$ cat config.mk
export PLATFORM = asap7
export DESIGN_NAME = imem_loader_flat
export DESIGN_NICKNAME = d
export VERILOG_FILES = /design/src/rtl/imem_loader_if.sv /design/src/rtl/imem_loader.sv /design/src/flat_wrapper.sv
export SDC_FILE = /design/constraint.sdc
export NUM_CORES = 1
export LEC_CHECK = 0
export BUFFER_PORTS_ARGS = -buffer_cell BUFx2_ASAP7_75t_R
export CORE_MARGIN = 1
export CORE_UTILIZATION = 40
export CORNER = BC
export CTS_CLUSTER_SIZE = 25
export DETAILED_ROUTE_END_ITERATION = 8
export SYNTH_ARGS = -nofsm -noshare
export SYNTH_HDL_FRONTEND = slang
export SYNTH_SLANG_ARGS = --single-unit
$ cat constraint.sdc
# times in ps, capacitances in fF
create_clock -name clk -period 238 [get_ports clk]
set_input_delay 11.9 -clock clk [delete_from_list [all_inputs] [get_ports clk]]
set_output_delay 11.9 -clock clk [all_outputs]
set_load 3 [all_outputs]
$ cat src/rtl/imem_loader_if.sv
// Byte-stream input and instruction-memory write port of the program loader.
// Latency: n/a (signal bundle only).
// Backpressure: in_valid/in_ready handshake on the byte stream; the write port has none.
// Ports: in_valid/in_data/in_ready (stream), imem_we/imem_addr/imem_wdata (memory write).
interface imem_loader_if #(
  parameter int ADDR_W = 5
);
  logic              in_valid;
  logic [7:0]        in_data;
  logic              in_ready;
  logic              imem_we;
  logic [ADDR_W-1:0] imem_addr;
  logic [31:0]       imem_wdata;

  // master: the byte source that also observes the memory write port
  modport master (
    output in_valid,
    output in_data,
    input  in_ready,
    input  imem_we,
    input  imem_addr,
    input  imem_wdata
  );

  // slave: the loader itself
  modport slave (
    input  in_valid,
    input  in_data,
    output in_ready,
    output imem_we,
    output imem_addr,
    output imem_wdata
  );
endinterface

$ cat src/rtl/imem_loader.sv
// Program loader: assembles a big-endian byte stream into 32-bit words written to imem.
// Latency: imem_we one cycle after a word's 4th byte; done/core_rst one cycle after the checksum byte.
// Backpressure: in_ready is a pure state decode, so accepts one byte per cycle while loading.
// Ports: clk, rst (async active-low), bus (stream in + imem write out),
//        core_rst (0 holds core in reset), done / error (sticky status).
module imem_loader #(
  parameter int DEPTH  = 32,
  parameter int ADDR_W = 5
) (
  input  logic           clk,
  input  logic           rst,
  imem_loader_if.slave   bus,
  output logic           core_rst,
  output logic           done,
  output logic           error
);

  typedef enum logic [2:0] {
    S_IDLE   = 3'd0,
    S_CNT_HI = 3'd1,
    S_CNT_LO = 3'd2,
    S_DATA   = 3'd3,
    S_CHECK  = 3'd4,
    S_DONE   = 3'd5,
    S_ERR    = 3'd6
  } state_t;

  localparam logic [ADDR_W:0] WIDX_ONE = {{ADDR_W{1'b0}}, 1'b1};

  state_t            state_q,  state_d;
  logic [15:0]       cnt_q,    cnt_d;     // word count N from the header
  logic [ADDR_W:0]   widx_q,   widx_d;    // one bit wider so DEPTH words never wrap
  logic [1:0]        bidx_q,   bidx_d;    // byte position within the current word
  logic [7:0]        csum_q,   csum_d;
  logic [23:0]       buf_q,    buf_d;     // first three bytes of the word in flight
  logic              we_q,     we_d;
  logic [ADDR_W-1:0] addr_q,   addr_d;
  logic [31:0]       wdata_q,  wdata_d;

  logic              ready;
  logic              accept;
  logic [15:0]       n_full;
  logic [15:0]       last_idx;
  logic [15:0]       widx_ext;

  // Ready depends on state only, never on in_valid, so there is no comb loop
  // through the source.
  assign ready  = (state_q == S_CNT_HI) || (state_q == S_CNT_LO) ||
                  (state_q == S_DATA)   || (state_q == S_CHECK);
  assign accept = bus.in_valid && ready;

  assign n_full   = {cnt_q[15:8], bus.in_data};
  assign last_idx = cnt_q - 16'd1;
  assign widx_ext = 16'(widx_q);

  always_ff @(posedge clk or negedge rst) begin
    if (!rst) begin
      state_q <= S_IDLE;
      cnt_q   <= '0;
      widx_q  <= '0;
      bidx_q  <= '0;
      csum_q  <= '0;
      buf_q   <= '0;
      we_q    <= 1'b0;
      addr_q  <= '0;
      wdata_q <= '0;
    end else begin
      state_q <= state_d;
      cnt_q   <= cnt_d;
      widx_q  <= widx_d;
      bidx_q  <= bidx_d;
      csum_q  <= csum_d;
      buf_q   <= buf_d;
      we_q    <= we_d;
      addr_q  <= addr_d;
      wdata_q <= wdata_d;
    end
  end

  always_comb begin
    state_d = state_q;
    cnt_d   = cnt_q;
    widx_d  = widx_q;
    bidx_d  = bidx_q;
    csum_d  = csum_q;
    buf_d   = buf_q;
    we_d    = 1'b0;           // write strobe is a single-cycle pulse
    addr_d  = addr_q;         // address/data hold between writes
    wdata_d = wdata_q;

    case (state_q)
      S_IDLE: begin
        state_d = S_CNT_HI;
      end

      S_CNT_HI: begin
        if (accept) begin
          cnt_d   = {bus.in_data, cnt_q[7:0]};
          state_d = S_CNT_LO;
        end
      end

      S_CNT_LO: begin
        if (accept) begin
          cnt_d = n_full;
          if ((n_full == 16'd0) || (n_full > 16'(DEPTH))) begin
            state_d = S_ERR;
          end else begin
            widx_d  = '0;
            bidx_d  = '0;
            csum_d  = '0;
            buf_d   = '0;
            state_d = S_DATA;
          end
        end
      end

      S_DATA: begin
        if (accept) begin
          buf_d  = {buf_q[15:0], bus.in_data};
          csum_d = csum_q ^ bus.in_data;
          bidx_d = bidx_q + 2'd1;
          if (bidx_q == 2'd3) begin
            we_d    = 1'b1;
            addr_d  = widx_q[ADDR_W-1:0];
            wdata_d = {buf_q, bus.in_data};
            widx_d  = widx_q + WIDX_ONE;
            // The last word's write still lands next cycle while CHECK waits
            // for the checksum byte.
            if (widx_ext == last_idx) begin
              state_d = S_CHECK;
            end
          end
        end
      end

      S_CHECK: begin
        if (accept) begin
          state_d = (bus.in_data == csum_q) ? S_DONE : S_ERR;
        end
      end

      S_DONE:  state_d = S_DONE;
      S_ERR:   state_d = S_ERR;
      default: state_d = S_IDLE;
    endcase
  end

  assign bus.in_ready   = ready;
  assign bus.imem_we    = we_q;
  assign bus.imem_addr  = addr_q;
  assign bus.imem_wdata = wdata_q;

  // DONE and ERR are distinct states, so done and error are mutually exclusive;
  // the core is released only once the image has verified.
  assign done     = (state_q == S_DONE);
  assign error    = (state_q == S_ERR);
  assign core_rst = (state_q == S_DONE);

endmodule

$ cat src/flat_wrapper.sv
// flat-port wrapper written by rule: the top's interface ports become plain ports
module imem_loader_flat 
#(
  parameter int DEPTH  = 32,
  parameter int ADDR_W = 5
)
  (clk, rst, core_rst, done, error, bus_in_valid, bus_in_data, bus_in_ready, bus_imem_we, bus_imem_addr, bus_imem_wdata);
  imem_loader_if #(.ADDR_W(ADDR_W)) bus_i ();
  input  logic clk;
  input  logic rst;
  output logic core_rst;
  output logic done;
  output logic error;
  input wire logic [$bits(bus_i.in_valid)-1:0] bus_in_valid;
  input wire logic [$bits(bus_i.in_data)-1:0] bus_in_data;
  output wire logic [$bits(bus_i.in_ready)-1:0] bus_in_ready;
  output wire logic [$bits(bus_i.imem_we)-1:0] bus_imem_we;
  output wire logic [$bits(bus_i.imem_addr)-1:0] bus_imem_addr;
  output wire logic [$bits(bus_i.imem_wdata)-1:0] bus_imem_wdata;
  assign bus_i.in_valid = bus_in_valid;
  assign bus_i.in_data = bus_in_data;
  assign bus_in_ready = bus_i.in_ready;
  assign bus_imem_we = bus_i.imem_we;
  assign bus_imem_addr = bus_i.imem_addr;
  assign bus_imem_wdata = bus_i.imem_wdata;
  imem_loader #(.DEPTH(DEPTH), .ADDR_W(ADDR_W)) u_core (.clk(clk), .rst(rst), .bus(bus_i), .core_rst(core_rst), .done(done), .error(error));
endmodule
==> run metrics, run 1 <==
Mapped Area 70.3 sq um; CTS tree done; cell at the root of the clock tree BUFx4_ASAP7_75t_R; prevailing post-synth register cell DFFASRHQNx1_ASAP7_75t_R; beginning of the worst register-to-register path u_core.cnt_q[15]$_DFFE_PN0P_; M3 WL between 600 and 700 um; Critical Path End Type register; Yosys top cell area share 0.523; die boundary width around 15 um; count leader, synth DFFASRHQNx1_ASAP7_75t_R; worst endpoint data arrival time roughly 260 ps; number of buffers inserted for hold repair after clock tree synthesis 19; Final Net Count 636; floorplan row count 48; global-route usage over all layers 0.0739; routed length on M4 around 110 um; count of clock tree sinks 97; setup repair after global routing missed its margin false; via density per instance 6.39; via count of the first global-routing pass approximately 4300; final antenna-violating net count 0; post-CTS resize count 0; Routed WL per cell approximately 1.8 um; count of distinct cell types in the synthesized netlist 33; run status finished clean; global placement routability congestion between 0.5 and 0.6; remaining max-slew budget at the tightest pin 0.662; power density over the cells about 37000 mW/mm^2; post-synthesis sequential element count between 90 and 100; final cycle utilization of the critical path 0.920; total count of max-transition violations in the final report 0; Antenna Cells 0; worst-case reg-to-reg path depth 7; Worst-path clk slew about 23 ps; Final Routed Wirelength roughly 1.3 mm; drt pass-1 iters 3; die boundary height roughly 15 um; area added between synthesis and finish 19.9%; IO Pins 53; pin count of the biggest net entering global routing about 50; first-pass GRT wire length about 2.2 mm; critical path startpoint u_core.cnt_q[15]$_DFFE_PN0P_; async set or reset register ratio after synthesis 1.00; most area-hungry cell type in the Yosys netlist DFFASRHQNx1_ASAP7_75t_R; total of endpoints with negative setup slack in the final report 0; number of hold violations in the final report 0; global route overflow 0; total negative slack for setup checks 0 ps; fraction of layout cells with a size suffix above 1 0.327; largest driver fanout on the critical path 25; commonest cells in the synthesized netlist DFFASRHQNx1_ASAP7_75t_R, INVx1_ASAP7_75t_R, NAND2x1_ASAP7_75t_R, OA21x2_ASAP7_75t_R, AO21x1_ASAP7_75t_R; DP HPWL about 970 um; DR vias 4637; number of H-tree branching levels 3; M2 routed wirelength after detailed routing around 560 um; Area contributors post-synth DFFASRHQNx1_ASAP7_75t_R, NAND2x1_ASAP7_75t_R, OA21x2_ASAP7_75t_R; WHS about 1.3 ps; sequential cell area fraction in the yosys report 0.523; slew at the pin with the worst max-slew slack 108 ps; highest clock rate 4570 MHz; initial core utilization 0.410; first-iteration detailed-routing DRC count between 100 and 150; Total Die Area approximately 230 sq um; final worst path period need 219 ps; placeable core region 171 sq um; Synth warnings 1; total clock buffers created by CTS 9; count of mapped cells out of synthesis between 400 and 500; mean cell area of the mapped netlist 0.156 sq um; Worst Setup Path Type reg -> reg; Worst EP required roughly 280 ps; buffers from clock root to sink, at most 2; maximum vdd ir drop 6080 uV; count of buffers from port buffering 52; maximum clock skew at final layout around 4.5 ps; worst hold path type in -> async; leakage power of the design 0.0393 uW; Setup Buffers After CTS 0; max capacitance violation total 0; critical path launch point type register; insertion delay to the later sink of the worst-skew pair just over 50 ps; Fillers around 900; DRC violation count after routing 0
==> where the power goes <==
part	leakage, uW	switching (uW)	internal [uW]	total (uW)
combinational	0.0264	703	715	1420
sequential	0.0113	256	1040	1290
clock	0.00160	218	183	401
==> per-stage QoR <==
stage               setup WS, ps  instance area [sq um]   util  instances  total power (uW)
floorplan                   16.8                   74.5      -        546              2440
global placement            26.3                   80.8  0.471        691              2710
detailed placement          26.2                   80.8  0.471        691              2730
CTS                         22.8                   84.3  0.492        726              3130
global route                13.6                   84.3  0.492        726              3220
finish                      19.1                   84.3  0.492        726              3110
==> per-layer routing <==
| layer | up-vias | global-route usage | share of wire |
|---|---|---|---|
| M4 | 37 | 0.0222 | 0.078 |
| M3 | 232 | 0.141 | 0.48 |
| M5 | 0 | 0.0188 | 0.024 |
| M7 | - | 0 | 0 |
| M2 | 2634 | 0.181 | 0.42 |
| M1 | 1734 | - | - |
| M6 | 0 | 0 | 0 |
==> worst max-delay path, stage by stage (launching register included) <==
cell and delay, ps:
DFFASRHQNx1_ASAP7_75t_R 52, NAND2x1_ASAP7_75t_R 10, OR4x1_ASAP7_75t_R 26, OR5x1_ASAP7_75t_R 42
NAND2x1_ASAP7_75t_R 18, BUFx6f_ASAP7_75t_R 22, OA211x2_ASAP7_75t_R 27, AOI21x1_ASAP7_75t_R 7
==> final cells by class <==
cell class,count,area (sq um),area share
tap,96,2.80,0.0332
tie,97,4.24,0.0503
inverter,61,2.70,0.0320
sequential,97,36.8,0.436
clock buffer,13,1.63,0.0194
multi-input combinational,263,28.1,0.333
clock inverter,3,0.539,0.00640
timing repair buffer,96,7.60,0.0901
==> state kept, by name (all words and copies together) (netlist names) <==
| name | count |
|---|---|
| u_core.bus.imem_wdata | 32 |
| u_core.buf_q | 24 |
| u_core.cnt_q | 16 |
| u_core.csum_q | 8 |
| u_core.widx_q | 6 |
| u_core.bus.imem_addr | 5 |
| u_core.state_q | 3 |
| u_core.bidx_q | 2 |
| u_core.bus.imem_we | 1 |
==> logic make-up after synthesis <==
group / count (synthesis) / share of synthesized area
AO/OA/AOI/OAI: 124 / 0.196
AND/OR/NAND/NOR: 116 / 0.151
XOR/XNOR: 22 / 0.0504
other: 1 / 0.000622
flip-flops: 97 / 0.523
adder cells (fa/ha/maj): 1 / 0.00187
buffers and inverters: 89 / 0.0775
==> worst paths after layout <==
path | to | slack, ps
max | u_core.csum_q[3]$_DFFE_PN0P_ | 19
min reg2reg | u_core.bus.imem_addr[0]$_DFFE_PN0P_ | 41
max in group asynchronous | u_core.cnt_q[1]$_DFFE_PN0P_ | 203
max reg2reg | u_core.csum_q[3]$_DFFE_PN0P_ | 19
min | u_core.widx_q[3]$_DFFE_PN0P_ | 1
min in group clk | u_core.buf_q[6]$_DFFE_PN0P_ | 2
==> layout by cell type (no fill, tap or decap), drive strengths merged, types with 2 or more instances in the layout <==
| cell type | instances |
|---|---|
| AND2 | 14 |
| AND3 | 10 |
| AND4 | 7 |
| AND5 | 3 |
| AO21 | 27 |
| AO221 | 2 |
| AOI21 | 10 |
| AOI22 | 2 |
| BUF | 109 |
| DFFASRHQN | 97 |
| INV | 63 |
| NAND2 | 51 |
| NOR2 | 12 |
| OA21 | 39 |
| OA211 | 12 |
| OAI21 | 13 |
| OAI22 | 19 |
| OR2 | 4 |
| OR3 | 8 |
| OR4 | 3 |
| OR5 | 3 |
| TIEHI | 97 |
| XNOR2 | 8 |
| XOR2 | 14 |
Note: power is estimated with default switching activity, not from simulation.
==> run 2: changes to the inputs <==
- CAP_MARGIN: not set -> 20
- CORE_MARGIN: 1 -> not set
- RECOVER_POWER: not set -> 100
==> run 2 against run 1 <==
  * Non-clock buffer count did not move
  * Critical path depth did not move
  * First-iteration DRC count fell by 1.4%
  * Via count fell by 0.37%
  * Worst hold slack improved by 1.0 ps
  * Count of clock-buffer cells in the layout did not move
  * Utilization fell by 0.14 points
  * Sequential cell count did not move
  * Sequential share of layout area rose by 0.13 points
  * Clock power barely moved
  * Routed wire length barely moved
  * Maximum frequency fell by 2.2%
  * Largest cell class unchanged
  * Largest power group unchanged
==> run metrics, run 2 (same netlist as run 1, synthesis figures left out) <==
run status finished clean; total negative slack for setup checks 0 ps; most frequent cells in the layout DFFASRHQNx1_ASAP7_75t_R, TIEHIx1_ASAP7_75t_R, BUFx2_ASAP7_75t_R; Worst-path clk slew roughly 22 ps; Routed WL per cell around 1.8 um; critical path launch point type register; worst endpoint data arrival time about 270 ps; pin count of the biggest net entering global routing between 50 and 60; IO Pins 53; endpoint of the worst hold-timing path u_core.buf_q[6]$_DFFE_PN0P_; power density over the cells between 30000 and 40000 mW/mm^2; instance count along the most critical hold path 4; WHS between 2 and 2.5 ps; insertion delay to the later sink of the worst-skew pair ~51 ps; Antenna Cells 0; placeable core region roughly 170 sq um; die boundary height 15.3 um; final worst path period need 224 ps; DP HPWL 969 um; post-CTS resize count 0; Layout Utilization 0.490; Final Net Count approximately 640; CTS tree done; highest clock rate about 4500 MHz; Worst Setup Path Type reg -> reg; global route overflow 0; via density per instance 6.36; RR Endpoint u_core.widx_q[1]$_DFFE_PN0P_; total of endpoints with negative setup slack in the final report 0; via count of the first global-routing pass 4310; first-iteration detailed-routing DRC count 140; worst hold path type in -> reg; maximum clock skew at final layout between 4 and 5 ps; remaining max-slew budget at the tightest pin 0.444; count of buffers from port buffering 52; area added between synthesis and finish 19.6%; final cycle utilization of the critical path 0.940; count of clock tree sinks 97; DRC violation count after routing 0; Final Routed Wirelength 1.34 mm; worst-case reg-to-reg path depth 7; DR vias 4620; Total Die Area roughly 230 sq um; drt pass-1 iters 3; Hold Startpoint bus_in_data[6]; floorplan row count 48; total count of max-transition violations in the final report 0; max capacitance violation total 0; final antenna-violating net count 0; initial core utilization 0.410; slew at the pin with the worst max-slew slack between 150 and 200 ps; largest driver fanout on the critical path 13; worst setup slack for register-to-register paths roughly 14 ps; die boundary width between 15 and 20 um; number of H-tree branching levels 3; leakage power of the design roughly 0.039 uW; fraction of layout cells with a size suffix above 1 0.325; first-pass GRT wire length around 2.2 mm; global placement routability congestion around 0.56; cell at the root of the clock tree BUFx4_ASAP7_75t_R; beginning of the worst register-to-register path u_core.cnt_q[15]$_DFFE_PN0P_; total clock buffers created by CTS 9; buffers from clock root to sink, at most 2; setup repair after global routing missed its margin false; global-route usage over all layers 0.0739; Worst EP required around 280 ps; number of hold violations in the final report 0; Largest register FFs 32; Critical Path End Type register; maximum vdd ir drop 6080 uV
run 2: cell types whose count changed in the layout (fill, tap and decap cells not counted):
cell                change
INVx1_ASAP7_75t_R       +1
BUFx6f_ASAP7_75t_R      -2
BUFx2_ASAP7_75t_R       +8
BUFx3_ASAP7_75t_R       -6
INVx2_ASAP7_75t_R       -1
run 2: final cells by class:
cell class / instances / area, sq um
tap: 96 / 2.80
timing repair buffer: 96 / 7.36
fill: 907 / 87.4
sequential: 97 / 36.8
multi-input combinational: 263 / 28.1
clock buffer: 13 / 1.63
inverter: 61 / 2.68
tie: 97 / 4.24
clock inverter: 3 / 0.539
run 2: what timing repair did:
action                     in CTS  in global routing
setup endpoints to repair       0                  0
hold endpoints to repair       55                  0
setup buffers                   0                  0
hold buffers                   19                  0
run 2: worst max path at each step:
stage	endpoint	slack (ps)	from	depth (start not counted)
2_1_floorplan	u_core.bus.imem_wdata[16]$_DFFE_PN0P_	17	u_core.state_q[1]$_DFFE_PN0P_	10
3_3_place_gp	u_core.csum_q[3]$_DFFE_PN0P_	26	u_core.state_q[2]$_DFFE_PN0P_	7
3_5_place_dp	u_core.widx_q[1]$_DFFE_PN0P_	26	u_core.state_q[2]$_DFFE_PN0P_	7
4_1_cts	u_core.widx_q[1]$_DFFE_PN0P_	23	u_core.state_q[2]$_DFFE_PN0P_	7
5_1_grt	u_core.bus.imem_wdata[10]$_DFFE_PN0P_	9	u_core.state_q[0]$_DFFE_PN0P_	7
6_report	u_core.widx_q[1]$_DFFE_PN0P_	14	u_core.cnt_q[15]$_DFFE_PN0P_	7
run 2: stage by stage:
stage               power (uW)  instances  setup slack, ps  cell area [sq um]
finish                    3100        726             14.2               84.1
global route              3220        726             8.68               84.1
CTS                       3130        726             22.8               84.3
detailed placement        2730        691             26.2               80.8
global placement          2710        691             26.3               80.8
floorplan                 2440        546             16.8               74.5
run 2: per-layer routing:
layer / global-route usage / vias to the layer above / part of all wire / wire length, um
M7: 0 / - / 0 / 0
M6: 0 / 0 / 0 / 0
M5: 0.0188 / 0 / 0.024 / 32
M4: 0.0222 / 37 / 0.081 / 108
M3: 0.141 / 242 / 0.48 / 642
M2: 0.181 / 2607 / 0.42 / 557
M1: - / 1734 / - / -
run 2: power breakdown:
group / internal (uW) / switching [uW]
sequential: 1040 / 256
combinational: 710 / 702
clock: 183 / 218
total: 1930 / 1180
run 2: critical path, stage by stage (launching register included):
cell and delay, ps:
DFFASRHQNx1_ASAP7_75t_R 52, NAND2x1_ASAP7_75t_R 10, OR4x1_ASAP7_75t_R 26, OR5x1_ASAP7_75t_R 42, NAND2x1_ASAP7_75t_R 17, BUFx2_ASAP7_75t_R 34
OA211x2_ASAP7_75t_R 24, OAI22x1_ASAP7_75t_R 9
